--- config.mk ---
export PLATFORM = ihp-sg13g2
export DESIGN_NAME = hs_rx_fifo_flat
export DESIGN_NICKNAME = d
export VERILOG_FILES = /design/src/rtl/hs_rx_fifo_pkg.sv /design/src/rtl/hs_rx_fifo_if.sv /design/src/rtl/hs_rx_fifo_mem.sv /design/src/rtl/hs_rx_fifo.sv /design/src/flat_wrapper.sv
export SDC_FILE = /design/constraint.sdc
export NUM_CORES = 1
export LEC_CHECK = 0
export BUFFER_PORTS_ARGS = -buffer_cell sg13g2_buf_2
export CAP_MARGIN = 10
export CORE_UTILIZATION = 50
export CTS_BUF_LIST = sg13g2_buf_2 sg13g2_buf_4 sg13g2_buf_8
export DETAILED_ROUTE_END_ITERATION = 6
export PLACE_DENSITY = 0.75
export SLEW_MARGIN = 0
export SYNTH_ARGS = -nofsm -noshare
export SYNTH_HDL_FRONTEND = slang
export SYNTH_SLANG_ARGS = --single-unit
--- constraint.sdc ---
create_clock -name clk -period 2.7 [get_ports clk]
set_input_delay 0.54 -clock clk [delete_from_list [all_inputs] [get_ports clk]]
set_output_delay 0.54 -clock clk [all_outputs]
set_load 0.02 [all_outputs]
--- src/rtl/hs_rx_fifo_pkg.sv ---
// rtl/hs_rx_fifo_pkg.sv - shared constants, pointer sizing and checker error causes for hs_rx_fifo
package hs_rx_pkg;

  function automatic int ptr_w(input int depth);
    return $clog2(depth);
  endfunction

  localparam logic RST_IN_READY  = 1'b0;
  localparam logic RST_PROTO_ERR = 1'b0;

  typedef enum logic [1:0] {
    HS_ERR_NONE        = 2'd0,
    HS_ERR_VALID_DROP  = 2'd1,
    HS_ERR_DATA_CHANGE = 2'd2
  } hs_err_e;

endpackage

--- src/rtl/hs_rx_fifo_if.sv ---
// rtl/hs_rx_fifo_if.sv - valid/ready handshake link between a master and the hs_rx_fifo receiver
interface hs_rx_fifo_if #(
  parameter int DATA_WIDTH = 8
);
  logic [DATA_WIDTH-1:0] in_data;
  logic                  in_valid;
  logic                  in_ready;

  modport master (output in_data, output in_valid, input in_ready);
  modport slave  (input in_data, input in_valid, output in_ready);
endinterface

--- src/rtl/hs_rx_fifo_mem.sv ---
// rtl/hs_rx_fifo_mem.sv - DEPTH x DATA_WIDTH register array, synchronous write, asynchronous read
module hs_rx_fifo_mem
  import hs_rx_pkg::*;
#(
  parameter int DATA_WIDTH = 8,
  parameter int DEPTH      = 4
) (
  input  logic                          clk,
  input  logic                          we,
  input  logic [ptr_w(DEPTH)-1:0]       waddr,
  input  logic [DATA_WIDTH-1:0]         wdata,
  input  logic [ptr_w(DEPTH)-1:0]       raddr,
  output logic [DATA_WIDTH-1:0]         rdata
);
  logic [DATA_WIDTH-1:0] mem_q [DEPTH];

  // Storage is deliberately left out of reset; validity is tracked by the occupancy count.
  always_ff @(posedge clk) begin
    if (we) begin
      mem_q[waddr] <= wdata;
    end
  end

  assign rdata = mem_q[raddr];
endmodule

--- src/rtl/hs_rx_fifo.sv ---
// rtl/hs_rx_fifo.sv - handshake receiver with FWFT FIFO; optional checker under HS_RX_FIFO_PROTO_CHECK_EN
module hs_rx_fifo
  import hs_rx_pkg::*;
#(
  parameter int DATA_WIDTH = 8,
  parameter int DEPTH      = 4,
  parameter int AFULL_LVL  = DEPTH - 1
) (
  input  logic                    clk,
  input  logic                    rst,
  hs_rx_fifo_if.slave             hs,
  output logic                    rd_valid,
  output logic [DATA_WIDTH-1:0]   rd_data,
  input  logic                    rd_en,
  output logic [$clog2(DEPTH):0]  count,
  output logic                    almost_full,
  output logic                    proto_err
);
  localparam int PW = ptr_w(DEPTH);
  localparam int CW = PW + 1;
  localparam logic [CW-1:0] DEPTH_C = CW'(DEPTH);
  localparam logic [CW-1:0] AFULL_C = CW'(AFULL_LVL);

  logic [PW-1:0] wr_ptr_q, wr_ptr_d;
  logic [PW-1:0] rd_ptr_q, rd_ptr_d;
  logic [CW-1:0] count_q, count_d;
  logic          in_ready_q, in_ready_d;
  logic          push, pop;

  always_comb begin
    push       = hs.in_valid && in_ready_q;
    pop        = rd_en && (count_q != '0);
    wr_ptr_d   = push ? wr_ptr_q + PW'(1) : wr_ptr_q;
    rd_ptr_d   = pop  ? rd_ptr_q + PW'(1) : rd_ptr_q;
    count_d    = count_q;
    case ({push, pop})
      2'b10:   count_d = count_q + CW'(1);
      2'b01:   count_d = count_q - CW'(1);
      default: count_d = count_q;
    endcase
    // Ready looks ahead at the next occupancy so a pop on a full cycle reopens the link one edge later.
    in_ready_d = (count_d != DEPTH_C);
  end

  always_ff @(posedge clk) begin
    if (!rst) begin
      wr_ptr_q   <= '0;
      rd_ptr_q   <= '0;
      count_q    <= '0;
      in_ready_q <= RST_IN_READY;
    end else begin
      wr_ptr_q   <= wr_ptr_d;
      rd_ptr_q   <= rd_ptr_d;
      count_q    <= count_d;
      in_ready_q <= in_ready_d;
    end
  end

  hs_rx_fifo_mem #(
    .DATA_WIDTH (DATA_WIDTH),
    .DEPTH      (DEPTH)
  ) u_mem (
    .clk   (clk),
    .we    (push),
    .waddr (wr_ptr_q),
    .wdata (hs.in_data),
    .raddr (rd_ptr_q),
    .rdata (rd_data)
  );

  assign hs.in_ready  = in_ready_q;
  assign rd_valid     = (count_q != '0);
  assign count        = count_q;
  assign almost_full  = (count_q >= AFULL_C);

`ifdef HS_RX_FIFO_PROTO_CHECK_EN
  logic                  prev_valid_q, prev_valid_d;
  logic                  prev_ready_q, prev_ready_d;
  logic [DATA_WIDTH-1:0] prev_data_q, prev_data_d;
  logic                  proto_err_q, proto_err_d;
  hs_err_e               err_cause;

  // A stalled transfer (valid high, ready low last cycle) must keep valid and data stable.
  always_comb begin
    err_cause = HS_ERR_NONE;
    if (prev_valid_q && !prev_ready_q) begin
      if (!hs.in_valid) begin
        err_cause = HS_ERR_VALID_DROP;
      end else if (hs.in_data != prev_data_q) begin
        err_cause = HS_ERR_DATA_CHANGE;
      end
    end
    prev_valid_d = hs.in_valid;
    prev_ready_d = in_ready_q;
    prev_data_d  = hs.in_data;
    proto_err_d  = proto_err_q || (err_cause != HS_ERR_NONE);
  end

  always_ff @(posedge clk) begin
    if (!rst) begin
      prev_valid_q <= 1'b0;
      prev_ready_q <= 1'b0;
      prev_data_q  <= '0;
      proto_err_q  <= RST_PROTO_ERR;
    end else begin
      prev_valid_q <= prev_valid_d;
      prev_ready_q <= prev_ready_d;
      prev_data_q  <= prev_data_d;
      proto_err_q  <= proto_err_d;
    end
  end

  assign proto_err = proto_err_q;
`else
  assign proto_err = RST_PROTO_ERR;
`endif
endmodule

--- src/flat_wrapper.sv ---
// flat-port wrapper written by rule: the top's interface ports become plain ports
module hs_rx_fifo_flat import hs_rx_pkg::*;
#(
  parameter int DATA_WIDTH = 8,
  parameter int DEPTH      = 4,
  parameter int AFULL_LVL  = DEPTH - 1
)
  (clk, rst, rd_valid, rd_data, rd_en, count, almost_full, proto_err, hs_in_data, hs_in_valid, hs_in_ready);
  hs_rx_fifo_if #(.DATA_WIDTH(DATA_WIDTH)) hs_i ();
  input  logic clk;
  input  logic rst;
  output logic rd_valid;
  output logic [DATA_WIDTH-1:0] rd_data;
  input  logic rd_en;
  output logic [$clog2(DEPTH):0] count;
  output logic almost_full;
  output logic proto_err;
  input wire logic [$bits(hs_i.in_data)-1:0] hs_in_data;
  input wire logic [$bits(hs_i.in_valid)-1:0] hs_in_valid;
  output wire logic [$bits(hs_i.in_ready)-1:0] hs_in_ready;
  assign hs_i.in_data = hs_in_data;
  assign hs_i.in_valid = hs_in_valid;
  assign hs_in_ready = hs_i.in_ready;
  hs_rx_fifo #(.DATA_WIDTH(DATA_WIDTH), .DEPTH(DEPTH), .AFULL_LVL(AFULL_LVL)) u_core (.clk(clk), .rst(rst), .hs(hs_i), .rd_valid(rd_valid), .rd_data(rd_data), .rd_en(rd_en), .count(count), .almost_full(almost_full), .proto_err(proto_err));
endmodule
--- ihp-sg13g2_excerpts/config.mk ---
# Some lines of ihp-sg13g2/config.mk
# A value set with ?= is a default, which the design's own settings replace.
export DONT_USE_CELLS += \
sg13g2_lgcp_1 \
sg13g2_sighold \
sg13g2_slgcp_1 \
sg13g2_dfrbp_2
export IO_PLACER_V ?= Metal2
export IO_PLACER_H ?= Metal3
export MIN_ROUTING_LAYER    ?= Metal2
export MAX_ROUTING_LAYER    ?= Metal5
--- ihp-sg13g2_excerpts/tech.lef ---
# Some lines of ihp-sg13g2/lef/sg13g2_tech.lef
LAYER Metal2
  TYPE ROUTING ;
  DIRECTION VERTICAL ;
  PITCH 0.48 ;
  WIDTH 0.20 ;
END Metal2
LAYER Metal3
  TYPE ROUTING ;
  DIRECTION HORIZONTAL ;
  PITCH 0.42 ;
  WIDTH 0.20 ;
END Metal3
LAYER Metal4
  TYPE ROUTING ;
  DIRECTION VERTICAL ;
  PITCH 0.48 ;
  WIDTH 0.20 ;
END Metal4
LAYER Metal5
  TYPE ROUTING ;
  DIRECTION HORIZONTAL ;
  PITCH 0.42 ;
  WIDTH 0.20 ;
END Metal5
# Some lines of ihp-sg13g2/lef/sg13g2_stdcell.lef
SITE CoreSite
  CLASS CORE ;
  SIZE 0.48 BY 3.78 ;
END CoreSite
--- ihp-sg13g2_excerpts/setRC.tcl ---
# Some lines of ihp-sg13g2/setRC.tcl
# kohm/um and pF/um, for estimates until the routed wires are extracted.
set_layer_rc -layer Metal2 -resistance 2.53519E-03 -capacitance 1.69121E-04
set_layer_rc -layer Metal3 -resistance 1.54329E-03 -capacitance 1.82832E-04
set_layer_rc -layer Metal4 -resistance 6.31424E-04 -capacitance 1.66454E-04
set_layer_rc -layer Metal5 -resistance 6.84051E-04 -capacitance 8.57431E-05
set_wire_rc -signal -resistance 2.07259E-03 -capacitance 1.73072E-04
set_wire_rc -clock -resistance 2.48603E-03 -capacitance 1.44812E-04
--- ihp-sg13g2_excerpts/cells.lib ---
/* Excerpt of the cell library that the flow read, with its values unchanged. Cells: for some kinds
   of gate, the type with the most total area after synthesis. It also covers part of the worst
   setup path after synthesis. Some of that path's arcs have their delay table, with only the index
   points near the path's slews and loads. Of an arc's conditions, only those that set its delay on
   the path are kept. Everything else is left out. */
/* ihp-sg13g2/lib/sg13g2_stdcell_typ_1p20V_25C.lib */
library (sg13g2_stdcell_typ_1p20V_25C) {
  delay_model : table_lookup;
  capacitive_load_unit (1,pf);
  leakage_power_unit : "1pW";
  time_unit : "1ns";
  voltage_unit : "1V";
  input_threshold_pct_fall : 50;
  input_threshold_pct_rise : 50;
  nom_temperature : 25;
  nom_voltage : 1.2;
  output_threshold_pct_fall : 50;
  output_threshold_pct_rise : 50;
  slew_lower_threshold_pct_fall : 20;
  slew_lower_threshold_pct_rise : 20;
  slew_upper_threshold_pct_fall : 80;
  slew_upper_threshold_pct_rise : 80;
  operating_conditions (sg13g2_stdcell_typ_1p20V_25C) {
    process : 1;
    temperature : 25;
    voltage : 1.2;
  }
  lu_table_template (TIMING_DELAY_7x7ds1) {
    variable_1 : input_net_transition;
    variable_2 : total_output_net_capacitance;
  }
  cell (sg13g2_dfrbpq_1) {
    area : 48.9888;
    cell_leakage_power : 510.516;
    pin (Q) {
      direction : "output";
      function : "IQ";
    }
    pin (CLK) {
      direction : "input";
      capacitance : 0.00276968;
      rise_capacitance : 0.00296935;
      fall_capacitance : 0.00253673;
    }
    pin (D) {
      direction : "input";
      capacitance : 0.00141962;
      rise_capacitance : 0.00140953;
      fall_capacitance : 0.00142972;
    }
    pin (RESET_B) {
      direction : "input";
      capacitance : 0.00508666;
      rise_capacitance : 0.00509659;
      fall_capacitance : 0.00507838;
    }
    ff (IQ,IQN) {
      clear : "RESET_B'";
      clocked_on : "CLK";
      next_state : "D";
    }
  }
  cell (sg13g2_mux2_1) {
    area : 18.144;
    cell_leakage_power : 246.339;
    pin (X) {
      direction : "output";
      function : "(!S*A0)+(S*A1)";
      timing () {
        related_pin : "S";
        timing_sense : negative_unate;
        timing_type : combinational;
        when : "(A0 * !A1)";
        cell_fall (TIMING_DELAY_7x7ds1) {
          index_1 ("0.174, 0.3294");
          index_2 ("0.001, 0.0234");
          values ( \
            "0.193266, 0.259153", \
            "0.223782, 0.289763" \
          );
        }
      }
    }
    pin (A0) {
      direction : "input";
      capacitance : 0.00278055;
      rise_capacitance : 0.00282301;
      fall_capacitance : 0.00273808;
    }
    pin (A1) {
      direction : "input";
      capacitance : 0.00288461;
      rise_capacitance : 0.0029269;
      fall_capacitance : 0.00284232;
    }
    pin (S) {
      direction : "input";
      capacitance : 0.00505031;
      rise_capacitance : 0.00509659;
      fall_capacitance : 0.00500403;
    }
  }
  cell (sg13g2_nand2_2) {
    area : 10.8864;
    pin (Y) {
      direction : "output";
      function : "!(A*B)";
      timing () {
        related_pin : "A";
        timing_sense : negative_unate;
        timing_type : combinational;
        cell_fall (TIMING_DELAY_7x7ds1) {
          index_1 ("0.0186, 0.0966");
          index_2 ("0.001, 0.0468");
          values ( \
            "0.027759, 0.128487", \
            "0.0486642, 0.169885" \
          );
        }
      }
    }
    pin (A) {
      direction : "input";
      capacitance : 0.00559162;
      rise_capacitance : 0.00568422;
      fall_capacitance : 0.00549903;
    }
    pin (B) {
      direction : "input";
      capacitance : 0.00571313;
      rise_capacitance : 0.00595231;
      fall_capacitance : 0.00547395;
    }
  }
  cell (sg13g2_nor2_1) {
    area : 7.2576;
    cell_leakage_power : 82.9235;
    pin (Y) {
      direction : "output";
      function : "!(A+B)";
    }
    pin (A) {
      direction : "input";
      capacitance : 0.00304068;
      rise_capacitance : 0.00301218;
      fall_capacitance : 0.00306918;
    }
    pin (B) {
      direction : "input";
      capacitance : 0.00291906;
      rise_capacitance : 0.00299277;
      fall_capacitance : 0.00284534;
    }
  }
  cell (sg13g2_nor3_2) {
    area : 16.3296;
    pin (Y) {
      direction : "output";
      function : "!(A+B+C)";
      timing () {
        related_pin : "C";
        timing_sense : negative_unate;
        timing_type : combinational;
        cell_rise (TIMING_DELAY_7x7ds1) {
          index_1 ("0.0966, 0.174");
          index_2 ("0.001, 0.0468");
          values ( \
            "0.0695274, 0.282839", \
            "0.0837911, 0.313448" \
          );
        }
      }
    }
    pin (A) {
      direction : "input";
      capacitance : 0.00575969;
      rise_capacitance : 0.00569391;
      fall_capacitance : 0.00582547;
    }
    pin (B) {
      direction : "input";
      capacitance : 0.0057518;
      rise_capacitance : 0.00575015;
      fall_capacitance : 0.00575344;
    }
    pin (C) {
      direction : "input";
      capacitance : 0.00557185;
      rise_capacitance : 0.00574315;
      fall_capacitance : 0.00540054;
    }
  }
  cell (sg13g2_xor2_1) {
    area : 14.5152;
    cell_leakage_power : 184.817;
    pin (X) {
      direction : "output";
      function : "(A^B)";
    }
    pin (A) {
      direction : "input";
      capacitance : 0.00574527;
      rise_capacitance : 0.00581365;
      fall_capacitance : 0.00567688;
    }
    pin (B) {
      direction : "input";
      capacitance : 0.00513561;
      rise_capacitance : 0.00521677;
      fall_capacitance : 0.00505445;
    }
  }
}
Use of the excerpt's cells after synthesis
- instances and area (library cell ; count ; area of all instances (sq um)):
    dfrbpq_1 ; 42 ; 2057.5
    mux2_1 ; 32 ; 580.6
    xor2_1 ; 5 ; 72.6
    nor2_1 ; 9 ; 65.3
    nor3_2 ; 2 ; 32.7
    nand2_2 ; 1 ; 10.9
    types not in the excerpt (22) ; 44 ; 640.4
    all cells ; 135 ; 3460.0

Cell delays on the worst setup path before layout
Ideal clock, no wire load.
- path type: input to register
- arrival at the input port: 0.5400 ns
- arc by arc (library cell ; timing arc ; edge in and out ; slew at the input (ns) ; load (pF) ; arc delay (ns)):
    nand2_2 ; A->Y ; rise->fall ; 0.0000 ; 0.0399 ; 0.1042
    nor3_2 ; C->Y ; fall->rise ; 0.1344 ; 0.0408 ; 0.2687
    mux2_1 ; S->X ; rise->fall ; 0.2901 ; 0.0014 ; 0.2173
- arrival: 1.1303 ns
- required time: 2.5784 ns
- setup slack: 1.4481 ns

==> results.md <==
* Clock Tree Buf Depth at 2
* Kind of end point of the critical path: output port
* IO Pins at 27
* Worst hold endpoint: u_core.u_mem.mem_q[3][7]$_DFFE_PP_
* Core area at 6554 um2
* First-pass GRT wire length at 8467 um
* Root Driver: buf_4
* Post-synthesis mux area share at 0.2559
* FF+latch count, synth at 42
* Crit path time final at 1.645 ns
* Post-route insts no fill at 216
* Via count at 1,197
* Die area at 13,970 um2
* Peak Freq at roughly 0.61 GHz
* Die width at 118.2 um
* RR Endpoint: u_core.u_mem.mem_q[1][5]$_DFFE_PP_
* Fin nets at 224
* VDD IR max at between 0.0015 and 0.002 V
* Diode count at 0
* R2R Path Start: u_core.wr_ptr_q[0]$_SDFFE_PN0P_
* Critical Path Source Type: register
* Hold buffers post-CTS at 0
* Initial core utilization at 0.5280
* Slew of the pin with the lowest slew margin at 0.4369 ns
* Mapped Cells at between 100 and 150
* Yosys Warn Count at 1
* Final Hold Vio Count at 0
* Compound-cell area share of the yosys netlist at 0.02462
* Initial antenna violation count at 0
* Placer Congestion at 0.4660
* Crit path kind: register to output port
* LEAKAGE at 169.8 nW
* DRT iter0 DRCs at 36
* XOR/XNOR share of the synthesized area at 0.02517
* Skew-Pair Late Insertion Delay at 0.22 ns
* Wire per inst at 24.33 um
* RSZ-0062 raised after global routing: false
* Vias/cell at 5.542
* Synth Cell Area at around 3500 um2
* Drt drc at 0
* N_taps at 0
* First drt pass iteration count at 4
* Reg2Reg Depth at 3
* Slew headroom at 0.8258
* Postcts setup bufs at 0
* Clock transition at path regs at 0.04 ns
* Syn-to-layout area delta at 19.77%
* Max Cap Viol at 0
* Port bufs at 25
* Worst Path Max Fanout at 8
* Simple-gate area share of the yosys netlist at 0.08128
* Post-synth cell types at 28
* Skew final at 0.003372 ns
* HP Start: u_core.u_mem.mem_q[3][7]$_DFFE_PP_
* Hold depth at 1
* Largest net degree at the start of global routing at 9
* Clk sinks at 42
* Delay-heaviest family, CP: flip-flops
* Post-cts sizing count at 0
* Vias in the first global route at 1,312
* Overall Global Routing Usage at 0.05523
* CTS Buf Count at 9
* Slowest cell on crit path: dfrbpq_1
* Final core occ at 0.6323
* Pins over their fanout limit at 0
* DRT antenna net count at 0
* Period utilization at 0.6094
* Setup slack, reg-to-reg at 1.64 ns
* Setup_tns at 0 ns
* Total power at 0.001463 W
* Remaining global-route overflow at 0
* Detailed Place HPWL at 3919 um
* CP arrival at 1.11 ns
* Dpl cell area at 3981 um2
* Num rows at 21
* Seq/Total Area, Yosys at 0.5947
* Max-slew violation count at 0
* H-tree levels at 3
* Avg Cell Area, Syn at between 20 and 30 um2
* Worst path bufs/invs at 1
* Min-delay worst type: register to register
* Placed Instances at 201
* Die Ht at 118.2 um
* P per Cell Area at roughly 350 nW/um2
* Total wire length at 5256 um
* Final setup violation count at 0
* Layout cell share with drive strength beyond 1 at 0.1806
* Crit-path cells: mux4_1 > buf_2
* Status: completed
* Commonest cells after routing, fill and taps aside: dfrbpq_1, tiehi, mux2_1, buf_2
* TritonCTS clock tree: done
* CP required at 2.16 ns
* Main combinational cell family by area after synthesis: multiplexers
* Finished Cell Area at between 4000 and 5000 um2
* Worst path max stage delay at 0.45 ns
synthesized netlist by cell type:
cell type  count  area [um2]
dfrbpq_1      42        2058
mux2_1        32       580.6
nor2_1         9       65.32
mux4_1         8       304.8
xor2_1         5       72.58
nand2b_1       4       36.29
nand3_1        4       36.29
inv_1          3       16.33
nor2b_1        3       27.22
a21oi_1        2       18.14
a22oi_1        2       21.70
buf_1          2       14.52
buf_2          2       18.14
nor3_2         2       32.66
o21ai_1        2       18.14
a21o_1         1       12.70
a221oi_1       1       14.52
nand2_1        1       7.258
nand2_2        1       10.89
nand3b_1       1       12.70
nor2_2         1       10.89
nor3_1         1       9.072
or2_1          1       9.072
or2_2          1       10.89
or3_1          1       12.70
tiehi          1       7.258
tielo          1       7.258
xnor2_1        1       14.52
registers in the layout (all words and copies together) (netlist names), named ones only:
| signal | count |
|---|---|
| u_core.count | 3 |
| u_core.hs.in_ready | 1 |
| u_core.rd_ptr_q | 2 |
| u_core.u_mem.mem_q | 32 |
| u_core.wr_ptr_q | 2 |
layout make-up:
| type | count | area [um2] |
|---|---|---|
| clock buffers | 9 | 130.6 |
| clock inverters | 6 | 32.66 |
| repair buffers | 29 | 255.8 |
| inverters | 3 | 16.33 |
| multi-input cells | 84 | 1339 |
| tie cells | 43 | 312.1 |
| fillers | 327 | 2410 |
| flip-flops and latches | 42 | 2058 |
power by group:
| group | total (W) | internal, W | switching [W] |
|---|---|---|---|
| Combinational | 0.000169 | 0.000102 | 0.0000676 |
| Sequential | 0.00102 | 0.000980 | 0.0000400 |
| Clock | 0.000273 | 0.000129 | 0.000144 |
| Total | 0.00146 | 0.00121 | 0.000252 |
metrics by stage:
stage          worst slack [ns]  hold WS (ns)
5_1_grt                  0.9678        0.3333
4_1_cts                   1.029        0.3234
2_1_floorplan             1.448        0.2986
3_3_place_gp              1.287        0.3081
3_5_place_dp              1.243        0.3110
6_report                  1.055        0.3221
kinds of logic after synthesis:
group,Yosys count
buf+inv,7
other cells,2
simple gates,30
mux,40
compound gates,8
xor+xnor,6
flops,42
worst max-delay path by stage:
stage	cells after the start	end	from	slack, ns
floorplan	3	u_core.u_mem.mem_q[0][0]$_DFFE_PP_	hs_in_valid	1.45
global placement	2	rd_data[7]	register	1.29
detailed placement	4	u_core.u_mem.mem_q[0][2]$_DFFE_PP_	hs_in_valid	1.24
CTS	2	rd_data[2]	register	1.03
global route	2	rd_data[2]	register	0.97
finish	2	rd_data[2]	register	1.05
layer usage:
layer | track usage | wire (um) | share of wire
Metal5 | 0 | 0 | 0
Metal4 | 0 | 145 | 0.028
Metal3 | 0.08118 | 2155 | 0.41
Metal2 | 0.1482 | 2955 | 0.56
No activity file was read; power rests on OpenSTA's default activity.
